`src/rtl/dram_access_sched.sv`:
```
// Arbitrates the single DRAM sequencer command port between two requesters and a refresh generator.
// Optional periodic row refresh is compiled in when DRAM_REFRESH_EN is defined.
module dram_access_sched #(
    parameter int unsigned ROW_W      = 4,
    parameter int unsigned REF_PERIOD = 1024,
    parameter int unsigned TIMEOUT    = 255
) (
    input  logic             clk,
    input  logic             rst,
    input  logic             req0_valid,
    input  logic [1:0]       req0_model,
    input  logic [ROW_W-1:0] req0_row,
    input  logic [16:1]      req0_data,
    output logic             req0_grant,
    output logic             req0_done,
    output logic             req0_err,
    input  logic             req1_valid,
    input  logic [1:0]       req1_model,
    input  logic [ROW_W-1:0] req1_row,
    input  logic [16:1]      req1_data,
    output logic             req1_grant,
    output logic             req1_done,
    output logic             req1_err,
    output logic [16:1]      rd_data,
    output logic             IO_EN,
    output logic [1:0]       IO_MODEL,
    output logic [16:1]      DRAM16_data,
    output logic [ROW_W-1:0] ROW_AD,
    input  logic             WT_DONE,
    input  logic             RD_DONE,
    input  logic [16:1]      RD_DATA,
    output logic             busy,
    output logic             ref_miss,
    output logic             timeout_err
);

    typedef enum logic [1:0] {IDLE, ISSUE, WAIT, DONE} state_t;
    typedef enum logic [1:0] {OWN_REQ0, OWN_REQ1, OWN_REF} owner_t;

    localparam logic [1:0] MODEL_WR  = 2'b01;
    localparam logic [1:0] MODEL_RD  = 2'b10;
    localparam logic [1:0] MODEL_REF = 2'b11;

    localparam int unsigned   CW        = $clog2(TIMEOUT + 1);
    localparam logic [CW-1:0] WAIT_LAST = CW'(TIMEOUT - 1);

    if (REF_PERIOD < 2 || TIMEOUT < 1) begin : g_param_check
        $error("dram_access_sched: REF_PERIOD must be >= 2 and TIMEOUT >= 1");
    end

    state_t           state, state_nxt;
    owner_t           owner;
    logic [1:0]       lat_model;
    logic [ROW_W-1:0] lat_row;
    logic [16:1]      lat_data;
    logic             err;
    logic             rr_ptr;
    logic [CW-1:0]    wait_cnt;

    logic             ref_pending;
    logic [ROW_W-1:0] ref_row;

    logic             pick1, take_ref, take0, take1;
    logic [1:0]       sel_model;
    logic [ROW_W-1:0] sel_row;
    logic [16:1]      sel_data;
    logic             sel_legal;
    logic             complete, timeout_hit;

    // Round-robin only breaks ties; a lone requester is always served.
    assign pick1     = req1_valid && (!req0_valid || rr_ptr);
    assign take_ref  = !rst && (state == IDLE) && ref_pending;
    assign take0     = !rst && (state == IDLE) && !ref_pending && req0_valid && !pick1;
    assign take1     = !rst && (state == IDLE) && !ref_pending && pick1;
    assign sel_model = take1 ? req1_model : req0_model;
    assign sel_row   = take1 ? req1_row   : req0_row;
    assign sel_data  = take1 ? req1_data  : req0_data;
    assign sel_legal = (sel_model == MODEL_WR) || (sel_model == MODEL_RD);

    always_comb begin
        state_nxt   = state;
        complete    = 1'b0;
        timeout_hit = 1'b0;
        case (state)
            IDLE: begin
                if (take_ref || ((take0 || take1) && sel_legal))
                    state_nxt = ISSUE;
                else if (take0 || take1)
                    state_nxt = DONE;
            end
            ISSUE: state_nxt = WAIT;
            WAIT: begin
                complete    = (lat_model == MODEL_WR) ? WT_DONE : RD_DONE;
                timeout_hit = !complete && (wait_cnt == WAIT_LAST);
                if (complete || timeout_hit)
                    state_nxt = DONE;
            end
            DONE:    state_nxt = IDLE;
            default: state_nxt = IDLE;
        endcase
    end

    always_ff @(posedge clk) begin
        if (rst) begin
            state       <= IDLE;
            owner       <= OWN_REQ0;
            lat_model   <= '0;
            lat_row     <= '0;
            lat_data    <= '0;
            err         <= 1'b0;
            rr_ptr      <= 1'b0;
            wait_cnt    <= '0;
            rd_data     <= '0;
            timeout_err <= 1'b0;
        end else begin
            state <= state_nxt;
            case (state)
                IDLE: begin
                    wait_cnt <= '0;
                    if (take_ref) begin
                        owner     <= OWN_REF;
                        lat_model <= MODEL_REF;
                        lat_row   <= ref_row;
                        lat_data  <= '0;
                        err       <= 1'b0;
                    end else if (take0 || take1) begin
                        // Illegal commands keep the port fields at zero so nothing leaks out.
                        owner     <= take1 ? OWN_REQ1 : OWN_REQ0;
                        lat_model <= sel_legal ? sel_model : '0;
                        lat_row   <= sel_legal ? sel_row : '0;
                        lat_data  <= sel_legal ? sel_data : '0;
                        err       <= !sel_legal;
                    end
                end
                WAIT: begin
                    wait_cnt <= wait_cnt + 1'b1;
                    if (complete && (lat_model == MODEL_RD))
                        rd_data <= RD_DATA;
                    if (timeout_hit) begin
                        err         <= 1'b1;
                        timeout_err <= 1'b1;
                    end
                end
                DONE: begin
                    if (owner == OWN_REQ0)
                        rr_ptr <= 1'b1;
                    else if (owner == OWN_REQ1)
                        rr_ptr <= 1'b0;
                end
                default: ;
            endcase
        end
    end

`ifdef DRAM_REFRESH_EN
    localparam int unsigned   TW       = $clog2(REF_PERIOD);
    localparam logic [TW-1:0] TMR_LAST = TW'(REF_PERIOD - 1);

    logic [TW-1:0] ref_tmr;
    logic          ref_wrap, ref_clr;

    assign ref_wrap = (ref_tmr == TMR_LAST);
    assign ref_clr  = (state == DONE) && (owner == OWN_REF);

    always_ff @(posedge clk) begin
        if (rst) begin
            ref_tmr     <= '0;
            ref_pending <= 1'b0;
            ref_row     <= '0;
            ref_miss    <= 1'b0;
        end else begin
            ref_tmr <= ref_wrap ? '0 : ref_tmr + 1'b1;
            // A new period beats the clear of the refresh finishing in the same cycle.
            if (ref_wrap) begin
                ref_pending <= 1'b1;
                if (ref_pending)
                    ref_miss <= 1'b1;
            end else if (ref_clr) begin
                ref_pending <= 1'b0;
            end
            if (ref_clr && !err)
                ref_row <= ref_row + 1'b1;
        end
    end
`else
    assign ref_pending = 1'b0;
    assign ref_row     = '0;
    assign ref_miss    = 1'b0;
`endif

    assign req0_grant  = take0;
    assign req1_grant  = take1;
    assign req0_done   = !rst && (state == DONE) && (owner == OWN_REQ0);
    assign req1_done   = !rst && (state == DONE) && (owner == OWN_REQ1);
    assign req0_err    = req0_done && err;
    assign req1_err    = req1_done && err;
    assign IO_EN       = !rst && (state == ISSUE);
    assign IO_MODEL    = (state == IDLE) ? '0 : lat_model;
    assign ROW_AD      = (state == IDLE) ? '0 : lat_row;
    assign DRAM16_data = (state == IDLE) ? '0 : lat_data;
    assign busy        = (state != IDLE);

endmodule

```
`config.mk`:
```
export PLATFORM = asap7
export DESIGN_NAME = dram_access_sched
export DESIGN_NICKNAME = d
export VERILOG_FILES = /design/src/rtl/dram_access_sched.sv
export SDC_FILE = /design/constraint.sdc
export NUM_CORES = 1
export LEC_CHECK = 0
export ABC_AREA = 1
export BUFFER_PORTS_ARGS = -buffer_cell BUFx2_ASAP7_75t_R
export CORE_MARGIN = 1.5
export CORE_UTILIZATION = 48
export CORNER = TC
export CTS_BUF_LIST = BUFx4_ASAP7_75t_R BUFx8_ASAP7_75t_R
export CTS_CLUSTER_DIAMETER = 10
export DETAILED_ROUTE_END_ITERATION = 10
export GPL_TIMING_DRIVEN = 0
export PLACE_DENSITY = 0.9
export SETUP_SLACK_MARGIN = 40.0
export SYNTH_ARGS = -nofsm -noshare
export SYNTH_HDL_FRONTEND = slang
export SYNTH_SLANG_ARGS = --single-unit
```
`constraint.sdc`:
```
# times in ps, capacitances in fF
create_clock -name clk -period 265 [get_ports clk]
set_input_delay 53 -clock clk [delete_from_list [all_inputs] [get_ports clk]]
set_output_delay 53 -clock clk [all_outputs]
set_load 1 [all_outputs]
```
# Word level (Yosys, flattened, before mapping)
# Cells that the tools add are included.
[totals]
ff_bits = 53
input_bits = 66
elab_cells = 81
output_inout_bits = 48
[classes]
n_eq_ne = 13
n_mux = 23
addsub = 1
n_reduce_logical = 34
[ops]
columns = ["operator", "count"]
rows = [
  ["$mux 16", 3],
  ["$pmux 8 s2", 1],
  ["$logic_and 1x1->1", 14],
  ["$mux 2", 6],
  ["$mux 4", 3],
  ["$reduce_and 2->1", 5],
  ["$add 8x1->8 const B", 1],
  ["$eq 2x1->1 const B", 4],
  ["$eq 2x2->1 const B", 4],
  ["$eq 8x8->1 const B", 1],
  ["$mux 1", 8],
  ["$pmux 2 s4", 1],
  ["$reduce_bool 2->1", 3],
  ["$logic_not 1->1", 5],
  ["$logic_not 2->1", 2],
  ["$logic_or 1x1->1", 4],
  ["$ne 2x2->1 const B", 2],
  ["$ne 3x1->1 const B", 1],
  ["$reduce_and 3->1", 1],
  ["$ne 2x1->1 const B", 1],
  ["$pmux 1 s2", 1],
]

# Depth between registers and ports, before layout
# Gate-level depths: netlist of run 1.
[depth]
depth_word = 10
mapped_depth = 10
ltp_nobuf = 8

# Worst setup path after synthesis of run 1
# Ideal clock, no wire load.
[synth_path]
kind = "input to register"
start = "input port rst"
end = "register lat_data[10] (netlist name)"
slack_ps = -4.3
required_time_ps = 243.5
n_path_buf = 3
setup_ps = 21.5
path_stages = 9
arrival_time_ps = 247.8
cell_sequence = "BUFx4f > INVx3 > NAND3x2 > AO21x1 > BUFx2 > NOR3x1 > BUFx3 > OAI21x1 > AOI21x1"
[synth_via]
elab_chain_len = 7
word_cells_on_any_way = 13
cone_classes = "eq/ne: 2; mux: 3; reduce/logical: 8"
[synth_lines]
columns = ["item", "line_no", "source"]
rows = [
  ["start: declaration", "9", "input logic rst,"],
  ["$logic_not 1->1", "73, 74", ""],
  ["$logic_and 1x1->1", "73, 74", ""],
  ["$logic_and 1x1->1", "74", "assign take1 = !rst && (state == IDLE) && !ref_pending && pick1;"],
  ["$mux 2", "75", "assign sel_model = take1 ? req1_model : req0_model;"],
  ["$eq 2x1->1 or $eq 2x2->1 (tied branches)", "78", "assign sel_legal = (sel_model == MODEL_WR) || (sel_model == MODEL_RD);"],
  ["$logic_or 1x1->1", "78", ""],
  ["$mux 16", "131", "lat_data <= sel_legal ? sel_data : '0;"],
  ["end signal: assignment", "131", ""],
  ["end: declaration", "55", "logic [16:1] lat_data;"],
]
# Parallel ways exist; a longest one is shown, timed or not.
# A chain may end at the register's enable or synchronous reset.

# Worst setup path after layout of run 1
[layout_path]
start = "register state[0]"
end = "output port ROW_AD[0]"
[layout_via]
elab_chain_len = 2
[layout_lines]
columns = ["item", "line_no", "source"]
rows = [
  ["start: declaration", "51", "state_t state, state_nxt;"],
  ["start signal: assignment", "116", "state <= state_nxt;"],
  ["$logic_not 2->1", "199", "assign ROW_AD = (state == IDLE) ? '0 : lat_row;"],
  ["$mux 4", "199", ""],
  ["end: declaration", "28", "output logic [ROW_W-1:0] ROW_AD,"],
]
# No other way between the ends.

==> flow_summary.json, run 1 <==
{
  "synth-seq-cells": 52,
  "synth_area_per_cell_sq_um": 0.1220,
  "syn_inst": 358,
  "dpl-instance-area_sq_um": 54.41,
  "insertion_delay_ps": 59,
  "drive_gt1_share_pct": 46.68,
  "grt_pass1_wl_microns": 1730,
  "tns_ps": -1279,
  "grt_max_degree": 16,
  "drcViolationCount": 0,
  "period_minus_slack_ps": 297.3,
  "cp_slowest_cell": "DFFHQNx1",
  "rsz0062_at_grt": "true",
  "final_util_pct": 69.77,
  "hold_viol_final": 0,
  "tightest_slew_ps": 91.04,
  "multiInputGateArea_sq_um": 25.43,
  "nFillCells": 437,
  "max_stage_delay_ps": 58,
  "clock-sinks": 52,
  "critPathCaptureType": "output pin",
  "report.final.slew_viol_count": 0,
  "wl_per_cell_microns": 1.971,
  "grt_use_total_pct": 8.550,
  "cp_num_buf_inv": 4,
  "crit_chain": "BUFx6f -> NAND2x2 -> INVx2 -> BUFx3 -> NOR2x1 -> BUFx2",
  "crit_type": "flip-flop to output pin",
  "gp_congestion": 0.5701,
  "cts_made_buffers": 5,
  "wl_microns": 1143,
  "fin_cells": 580,
  "ys_seq_area_share_pct": 34.71,
  "coreArea_sq_um": 87.25,
  "die_x_microns": 12.54,
  "route.m4.wl_microns": 157,
  "critPathTopFamily": "buffers and inverters",
  "cp_max_fo": 5,
  "status": "finished with violations",
  "place_inst": 537,
  "fin_ws_ps": -32.29,
  "layout.nets": 577,
  "h-tree-depth": 2,
  "initial_utilization_pct": 50.07,
  "gr-usage-m4_pct": 4.925,
  "die_y_microns": 12.54,
  "dieArea_sq_um": 157.2,
  "syn-cell-area_sq_um": 43.68,
  "hold_buffers": 0,
  "required_ps": 212,
  "antenna_cells": 0,
  "finClkSkew_ps": 3.977,
  "drtPass1Iterations": 3,
  "worst_setup_path_start_kind": "flip-flop",
  "drtAntennaViolNets": 0,
  "final_cell_area_sq_um": 60.87,
  "yosysUniqueCellTypes": 30,
  "cts_tree": "built",
  "hp-class": "input pin to flip-flop",
  "dp_hpwl_microns": 825,
  "grt-busiest-layer": "M2",
  "failed_checks": "negative setup slack",
  "gr-usage-m3_pct": 16.89,
  "std_cell_rows": 34,
  "vias_per_cell": 6.540,
  "ir_worst_vdd_mv": 4.449,
  "drtIter0Drc": 47,
  "grt_pass1_vias": 3529,
  "clock_path_buffers": 2,
  "vias": 3793,
  "ff_latch_area_sq_um": 15.16,
  "cp_data_arrival_time_ps": 244,
  "p_per_area_nw_per_um2": 12510,
  "dr_wl_m3_microns": 536,
  "cap_viol_max_count": 0,
  "grt_overflow": 0,
  "m2_length_microns": 398,
  "synth_nets": 424,
  "cts.clk_slew.worst_paths_ps": 30,
  "fin_crit_sh_pct": 112.2,
  "p_leak_nw": 63.11,
  "synth_warnings": 1,
  "m2_usage_pct": 17.74,
  "ioPinCount": 114,
  "area_growth_pct": 39.35,
  "clock-root-buffer": "BUFx4",
  "timing.fmax_ghz": 3.364,
  "port-buffer-count": 111,
  "finalSetupViolations": 66,
  "slew_headroom_pct": 71.55
}
==> metal layers <==
| metal | up-vias | share of wire [%] |
|---|---|---|
| M1 | 1498 | - |
| M2 | 1961 | 35 |
| M3 | 287 | 47 |
| M4 | 47 | 14 |
| M5 | 0 | 4.4 |
| M6 | 0 | 0 |
| M7 | - | 0 |
==> final cells by class <==
cell class	instances	area share [%]
Buffer	29	5.317
Clock buffer	7	1.293
Clock inverter	1	0.1437
Inverter	39	3.066
Multi-Input combinational cell	237	41.77
Sequential cell	52	24.91
Tap cell	68	3.257
Tie cell	1	0.07186
Timing Repair Buffer	146	20.17
==> cells by family (layout without fill, tap and decap cells) <==
family / count (synthesis) / after routing / share of synthesized area (%)
AOI/OAI and AO/OA: 104 / 104 / 26.07
buffers and inverters: 68 / 222 / 9.646
xor gates and xnor gates: 2 / 2 / 0.7343
DFF: 52 / 52 / 34.71
and+or+nand+nor: 131 / 131 / 28.74
other: 1 / 1 / 0.1001
==> cells in the final DEF, fill, tap and decap left out, drive strengths merged, types with 4 or more instances in the layout <==
master,count
BUF,182
DFFHQN,52
INV,40
NOR2,33
OAI21,30
AND3,29
NAND2,27
AOI21,26
AO21,23
OR3,22
OA211,18
AND2,8
OA21,6
NAND3,4
NOR3,4
==> registers in the layout (all words and copies together), names as in the netlist <==
register / flops
rr_ptr: 1
timeout_err: 1
lat_data: 16
lat_row: 4
rd_data: 16
lat_model: 2
err: 1
wait_cnt: 8
state: 2
owner: 1
==> path summary, 6_finish.rpt <==
kind                                  from                  endpoint  slack, ps  cells past startpoint
setup / recovery     state[0]$_SDFFE_PP0P_                 ROW_AD[0]        -32                      6
hold / removal                         rst  lat_data[5]$_SDFFE_PP0P_          4                      2
setup reg to reg     state[0]$_SDFFE_PP0P_     state[1]$_SDFFE_PP0P_        -23                     11
hold reg to reg   wait_cnt[4]$_SDFFE_PP0P_  wait_cnt[4]$_SDFFE_PP0P_         66                      1
==> worst reg2reg max path, stage delays in order (launching register included) <==
cell and delay (ps):
DFFHQNx1 58, BUFx6f 24, NAND2x2 19, NOR2x2 20
BUFx3 24, BUFx6f 20, NAND3x2 14, NAND2x2 17
BUFx3 21, XOR2x2 35, NOR2x2 14, NOR3x1 12
==> cells in the mapped netlist (all sizes together) <==
| master | n | area share (%) |
|---|---|---|
| AOI21 | 26 | 6.9 |
| NAND3 | 4 | 1.8 |
| NOR2 | 33 | 6.7 |
| NAND2 | 27 | 5.7 |
| OR5 | 1 | 0.27 |
| AND2 | 8 | 1.6 |
| INV | 39 | 4.0 |
| BUF | 29 | 5.6 |
| AND3 | 29 | 5.8 |
| OR3 | 22 | 4.4 |
| OA21 | 6 | 1.4 |
| DFFHQN | 52 | 35 |
| OAI21 | 30 | 8.0 |
| OR4 | 3 | 0.70 |
| NOR3 | 4 | 1.8 |
| AO22 | 1 | 0.30 |
| OA211 | 18 | 4.8 |
| TIELO | 1 | 0.10 |
| AO21 | 23 | 4.6 |
| XNOR2 | 1 | 0.37 |
| XOR2 | 1 | 0.37 |
==> report_power, final <==
| group | total [mW] | switching, mW | internal (mW) | leakage, nW |
|---|---|---|---|---|
| registers | 0.273 | 0.0113 | 0.262 | 11.4 |
| logic | 0.358 | 0.188 | 0.169 | 50.6 |
| clock network | 0.130 | 0.0748 | 0.0555 | 1.06 |
==> through the flow <==
step | power (mW) | hold WS, ps | worst slack [ps]
after floorplan | 0.4963 | 61.25 | 7.039
after global placement | 0.5440 | 63.82 | -12.24
after detailed placement | 0.5475 | 65.00 | -13.34
after CTS | 0.7222 | 3.434 | -32.75
after global routing | 0.7844 | 5.180 | -41.43
final | 0.7614 | 4.126 | -32.29
==> timing repair <==
action	in CTS	in global routing
endpoints found under the hold margin	0	0
gates cloned	5	0
pin swaps	29	15
resized for setup	39	30
setup buffers	18	12
endpoints found under the setup margin	75	78
No activity file was read; power rests on OpenSTA's default activity.
==> run 2, diff against run 1 <==
--- a/config.mk
+++ b/config.mk
@@ -19,3 +19,4 @@
 export SYNTH_ARGS = -nofsm -noshare
 export SYNTH_HDL_FRONTEND = slang
 export SYNTH_SLANG_ARGS = --single-unit
+export TNS_END_PERCENT = 1
==> run 2 against run 1 <==
Against the previous run: the flow still finishes with violations (negative setup slack); via count fell by 6.5%; flip-flop and latch count did not move; power fell by 8.8%; maximum frequency fell by 1.4%; clock skew rose by 0.38 ps; sequential power barely moved; clock power fell by 11%; worst setup slack got worse by 4.2 ps; combinational power fell by 15%; largest cell class unchanged; largest power group unchanged.
==> flow_summary.json, run 2 (synthesis results as in run 1) <==
{
  "status": "finished with violations",
  "failed_checks": "negative setup slack",
  "vias": 3545,
  "nFillCells": 459,
  "std_cell_rows": 34,
  "coreArea_sq_um": 87.25,
  "final_util_pct": 65.73,
  "worst_setup_path_start_kind": "flip-flop",
  "area_growth_pct": 31.27,
  "p_leak_nw": 56.49,
  "reg2regPathDepth": 10,
  "grt_max_degree": 17,
  "fin_ws_ps": -36.48,
  "vias_per_cell": 6.353,
  "dr_wl_m3_microns": 473,
  "cap_viol_max_count": 0,
  "grt_pass1_vias": 3513,
  "h-tree-depth": 2,
  "final_common_cell": "BUFx2",
  "cts.clk_slew.worst_paths_ps": 30,
  "tns_ps": -913.2,
  "required_ps": 212,
  "r2r_start": "state[1]$_SDFFE_PP0P_",
  "tightest_slew_ps": 67.05,
  "dpl-instance-area_sq_um": 54.03,
  "drive_gt1_share_pct": 42.45,
  "cp_num_buf_inv": 2,
  "drtIter0Drc": 50,
  "critPathTopFamily": "simple AND/OR/NAND/NOR gates",
  "min_to": "lat_data[5]$_SDFFE_PP0P_",
  "wl_microns": 1067,
  "place_inst": 537,
  "slew_headroom_pct": 79.05,
  "ioPinCount": 114,
  "crit_chain": "BUFx6f -> NOR2x1 -> AND3x1 -> AND2x2 -> BUFx2",
  "crit_type": "flip-flop to output pin",
  "layout.nets": 555,
  "top_regs": "lat_data (16), rd_data (16), wait_cnt (8)",
  "wl_per_cell_microns": 1.912,
  "cts_tree": "built",
  "ir_worst_vdd_mv": 4.277,
  "drtAntennaViolNets": 0,
  "min_from": "rst",
  "finClkSkew_ps": 4.354,
  "period_minus_slack_ps": 301.5,
  "grt_overflow": 0,
  "clock_path_buffers": 2,
  "r2r_setup_slack_ps": -12,
  "drcViolationCount": 0,
  "pre_cts_ws_ps": -20.68,
  "final_cell_area_sq_um": 57.34,
  "finalSetupViolations": 51,
  "power_mw": 0.6945,
  "die_y_microns": 12.54,
  "fin_crit_sh_pct": 113.8,
  "r2r-end": "lat_data[2]$_SDFFE_PP0P_",
  "hp-class": "input pin to flip-flop",
  "cts_made_buffers": 5,
  "cp_slowest_cell": "DFFHQNx1",
  "drtPass1Iterations": 4,
  "rsz0062_at_grt": "true",
  "insertion_delay_ps": 60,
  "report.final.slew_viol_count": 0,
  "hold_buffers": 0,
  "dieArea_sq_um": 157.2,
  "antenna_cells": 0,
  "grt_use_total_pct": 8.331,
  "final_cell_mix": "BUFx2 (119), DFFHQNx1 (52), INVx1 (34)",
  "timing.fmax_ghz": 3.317,
  "hold_viol_final": 0,
  "clock-sinks": 52,
  "whs_ps": 7.588,
  "fin_cells": 558,
  "cp_max_fo": 5,
  "route.m4.wl_microns": 176,
  "die_x_microns": 12.54,
  "grt_pass1_wl_microns": 1671,
  "hold_depth": 2,
  "critPathCaptureType": "output pin",
  "gp_congestion": 0.5666,
  "initial_utilization_pct": 50.07,
  "cp_data_arrival_time_ps": 248,
  "p_per_area_nw_per_um2": 12110,
  "clock-root-buffer": "BUFx4",
  "max_stage_delay_ps": 57,
  "dp_hpwl_microns": 840.7,
  "port-buffer-count": 111,
  "m2_length_microns": 378
}
==> run 2: cell count changes in the layout (fill, tap and decap cells not counted), sizes merged <==
cell / previous run / this run
INV: 40 / 42
BUF: 182 / 158
==> run 2: power breakdown <==
| group | switching [mW] | internal (mW) | total (mW) |
|---|---|---|---|
| Clock | 0.0775 | 0.0389 | 0.116 |
| Sequential | 0.0116 | 0.262 | 0.274 |
| Combinational | 0.169 | 0.135 | 0.304 |
| Total | 0.258 | 0.436 | 0.695 |
==> run 2: cell type report <==
class / count / area (sq um) / share of cell area (%)
Buffer: 29 / 3.324 / 5.797
Clock buffer: 5 / 0.5103 / 0.8899
Clock inverter: 3 / 0.2187 / 0.3814
Inverter: 39 / 1.837 / 3.204
Multi-Input combinational cell: 237 / 24.68 / 43.05
Sequential cell: 52 / 15.16 / 26.44
Tap cell: 68 / 1.983 / 3.458
Tie cell: 1 / 0.04374 / 0.07628
Timing Repair Buffer: 124 / 9.579 / 16.70
==> run 2: repair_timing <==
action | in CTS | in global routing
setup buffers | 13 | 0
setup endpoints to repair | 75 | 76
gates resized for setup | 34 | 11
pin swaps | 32 | 28
endpoints found under the hold margin | 0 | 0
==> run 2: worst reg2reg max path, stage by stage, from the launching register on <==
cell	delay, ps
DFFHQNx1	58
BUFx6f	22
BUFx3	20
BUFx4f	19
NAND3x2	16
AO21x1	29
BUFx6f	23
NOR3x2	21
BUFx6f	28
OAI21x1	15
AOI21x1	13
==> run 2: worst max-delay path by stage <==
stage	start	to	slack, ps	cells past startpoint
final	state[0]$_SDFFE_PP0P_	req0_err	-36	5
after global routing	state[1]$_SDFFE_PP0P_	req0_grant	-46	6
after CTS	state[1]$_SDFFE_PP0P_	DRAM16_data[12]	-39	6
after detailed placement	state[1]$_SDFFE_PP0P_	req0_grant	-21	6
after global placement	state[1]$_SDFFE_PP0P_	req0_grant	-19	6
after floorplan	state[1]$_SDFFE_PP0P_	lat_data[10]$_SDFFE_PP0P_	6	9
==> run 2: layer usage <==
layer,vias to the layer above,part of all wire (%),global-route usage [%]
M1,1454,-,-
M2,1802,35,17.43
M3,255,44,16.08
M4,34,16,4.951
M5,0,3.7,2.400
M6,0,0,0
M7,-,0,0
==> run 3, diff against run 2 <==
--- a/config.mk
+++ b/config.mk
@@ -12,10 +12,10 @@
 export CORNER = TC
 export CTS_BUF_LIST = BUFx4_ASAP7_75t_R BUFx8_ASAP7_75t_R
 export CTS_CLUSTER_DIAMETER = 10
+export CTS_CLUSTER_SIZE = 28
 export DETAILED_ROUTE_END_ITERATION = 10
 export GPL_TIMING_DRIVEN = 0
 export PLACE_DENSITY = 0.9
-export SETUP_SLACK_MARGIN = 40.0
 export SYNTH_ARGS = -nofsm -noshare
 export SYNTH_HDL_FRONTEND = slang
 export SYNTH_SLANG_ARGS = --single-unit
==> constraint.sdc (replaced) <==
# times in ps, capacitances in fF
create_clock -name clk -period 240 [get_ports clk]
set_input_delay 48 -clock clk [delete_from_list [all_inputs] [get_ports clk]]
set_output_delay 48 -clock clk [all_outputs]
set_load 1 [all_outputs]
==> run 3 against run 2 <==
Against the previous run: the run still ends with negative setup slack unresolved; via count up 0.14%; first-iteration DRC count increased by 68%; clock skew rose by 0.084 ps; worst hold slack worse by 6.4 ps; die area did not move; cell count rose by 0.54%; count of clock-buffer cells in the layout unchanged; global-route usage fell by 0.30 points; critical path depth rose by 1; routed wire length decreased by 0.28%; critical path type unchanged; largest power group unchanged.
==> flow_summary.json, run 3 (synthesis results as in run 1) <==
{
  "vias_per_cell": 6.328,
  "wl_microns": 1064,
  "hold_viol_final": 0,
  "r2r_setup_slack_ps": -42,
  "dpl-instance-area_sq_um": 54.02,
  "cap_viol_max_count": 0,
  "ir_worst_vdd_mv": 4.392,
  "clock-sinks": 52,
  "tns_ps": -2549,
  "fin_crit_sh_pct": 123.1,
  "layout.nets": 558,
  "antenna_cells": 0,
  "clock-root-buffer": "BUFx4",
  "drtAntennaViolNets": 0,
  "hold_buffers": 0,
  "period_minus_slack_ps": 295.5,
  "dp_hpwl_microns": 823.6,
  "cts_made_buffers": 5,
  "switching_power_mw": 0.2954,
  "p_sw_share_pct": 37.24,
  "drcViolationCount": 0,
  "std_cell_rows": 34,
  "reg2regPathDepth": 11,
  "failed_checks": "negative setup slack",
  "status": "finished with violations",
  "initial_utilization_pct": 50.07,
  "clkPwrFrac_pct": 17.0,
  "power_mw": 0.7931,
  "cp_data_arrival_time_ps": 248,
  "dr_wl_m3_microns": 475,
  "drtPass1Iterations": 3,
  "place_inst": 537,
  "h-tree-depth": 2,
  "drtIter0Drc": 84,
  "die_y_microns": 12.54,
  "vias": 3550,
  "pwr-share-seq_pct": 38.1,
  "cp_max_fo": 4,
  "gp_congestion": 0.5599,
  "area_growth_pct": 32.98,
  "finClkSkew_ps": 4.438,
  "die_x_microns": 12.54,
  "timing.fmax_ghz": 3.384,
  "dieArea_sq_um": 157.2,
  "grt_pass1_wl_microns": 1639,
  "share_comb_of_total_power_pct": 44.9,
  "p_leak_nw": 57.63,
  "final_util_pct": 66.58,
  "grt_pass1_vias": 3475,
  "grt_max_degree": 18,
  "finalSetupViolations": 72,
  "grt_overflow": 0,
  "grt_use_total_pct": 8.035,
  "cts_tree": "built",
  "required_ps": 192,
  "hold_depth": 2,
  "worst_setup_path_start_kind": "flip-flop",
  "fin_ws_ps": -55.50,
  "crit_type": "flip-flop to output pin",
  "insertion_delay_ps": 60,
  "report.final.slew_viol_count": 0,
  "final_common_cell": "BUFx2",
  "tightest_slew_ps": 78.96,
  "ioPinCount": 114,
  "cts.clk_slew.worst_paths_ps": 32,
  "final_cell_area_sq_um": 58.09,
  "clock_path_buffers": 2,
  "slew_headroom_pct": 75.33,
  "hp-class": "input pin to flip-flop",
  "drive_gt1_share_pct": 43.00,
  "top_regs": "lat_data (16), rd_data (16), wait_cnt (8)",
  "route.m4.wl_microns": 158,
  "critPathCaptureType": "output pin",
  "coreArea_sq_um": 87.25,
  "wl_per_cell_microns": 1.897,
  "rsz0062_at_grt": "true",
  "fin_cells": 561,
  "p_per_area_nw_per_um2": 13650,
  "final_cell_mix": "BUFx2 (118), DFFHQNx1 (52), INVx1 (35)",
  "m2_length_microns": 394,
  "p_int_mw": 0.4977,
  "port-buffer-count": 111
}
run 3: stage by stage:
step	hold WS (ps)	worst slack [ps]
floorplan	61.25	-18.54
global placement	63.50	-41.46
detailed placement	64.97	-43.89
CTS	0.5303	-55.98
global route	0.6482	-64.44
finish	1.170	-55.50
run 3: per-layer routing:
| layer | global-route usage, % | part of all wire [%] |
|---|---|---|
| M3 | 14.97 | 45 |
| M6 | 0 | 0 |
| M4 | 4.458 | 15 |
| M5 | 2.400 | 3.3 |
| M2 | 17.65 | 37 |
| M7 | 0 | 0 |
run 3: what timing repair did:
action | 4_1_cts | 5_1_grt
endpoints found under the hold margin | 0 | 0
setup buffers | 13 | 3
pin swaps | 18 | 12
gates resized for setup | 32 | 24
setup endpoints to repair | 72 | 72
run 3: final cells by class:
type                       instances  area, sq um
fill                             421        29.16
multi-input combinational        237        24.87
sequential                        52        15.16
timing repair buffer             127        10.00
buffer                            29        3.412
tap                               68        1.983
inverter                          39        1.823
clock buffer                       5       0.5103
clock inverter                     3       0.2770
tie                                1      0.04374
run 3: path summary, 6_finish.rpt:
check,from,end
min,rst,lat_data[5]$_SDFFE_PP0P_
max reg2reg,state[0]$_SDFFE_PP0P_,lat_row[1]$_SDFFE_PP0P_
min reg2reg,wait_cnt[1]$_SDFFE_PP0P_,wait_cnt[1]$_SDFFE_PP0P_
max,state[0]$_SDFFE_PP0P_,req0_grant
run 3: power by group through the flow:
| stage | Clock, mW | Combinational (mW) | Sequential (mW) |
|---|---|---|---|
| floorplan | 0 | 0.226 | 0.313 |
| global placement | 0 | 0.279 | 0.314 |
| detailed placement | 0 | 0.282 | 0.314 |
| CTS | 0.135 | 0.327 | 0.303 |
| global route | 0.140 | 0.368 | 0.304 |
| finish | 0.135 | 0.356 | 0.302 |
run 3: critical path, cell delays in order, from the launching register on:
cell and delay (ps):
DFFHQNx1 57, BUFx6f 24, NAND2x2 18, NOR2x2 20
AND3x4 31, BUFx6f 19, BUFx6f 16
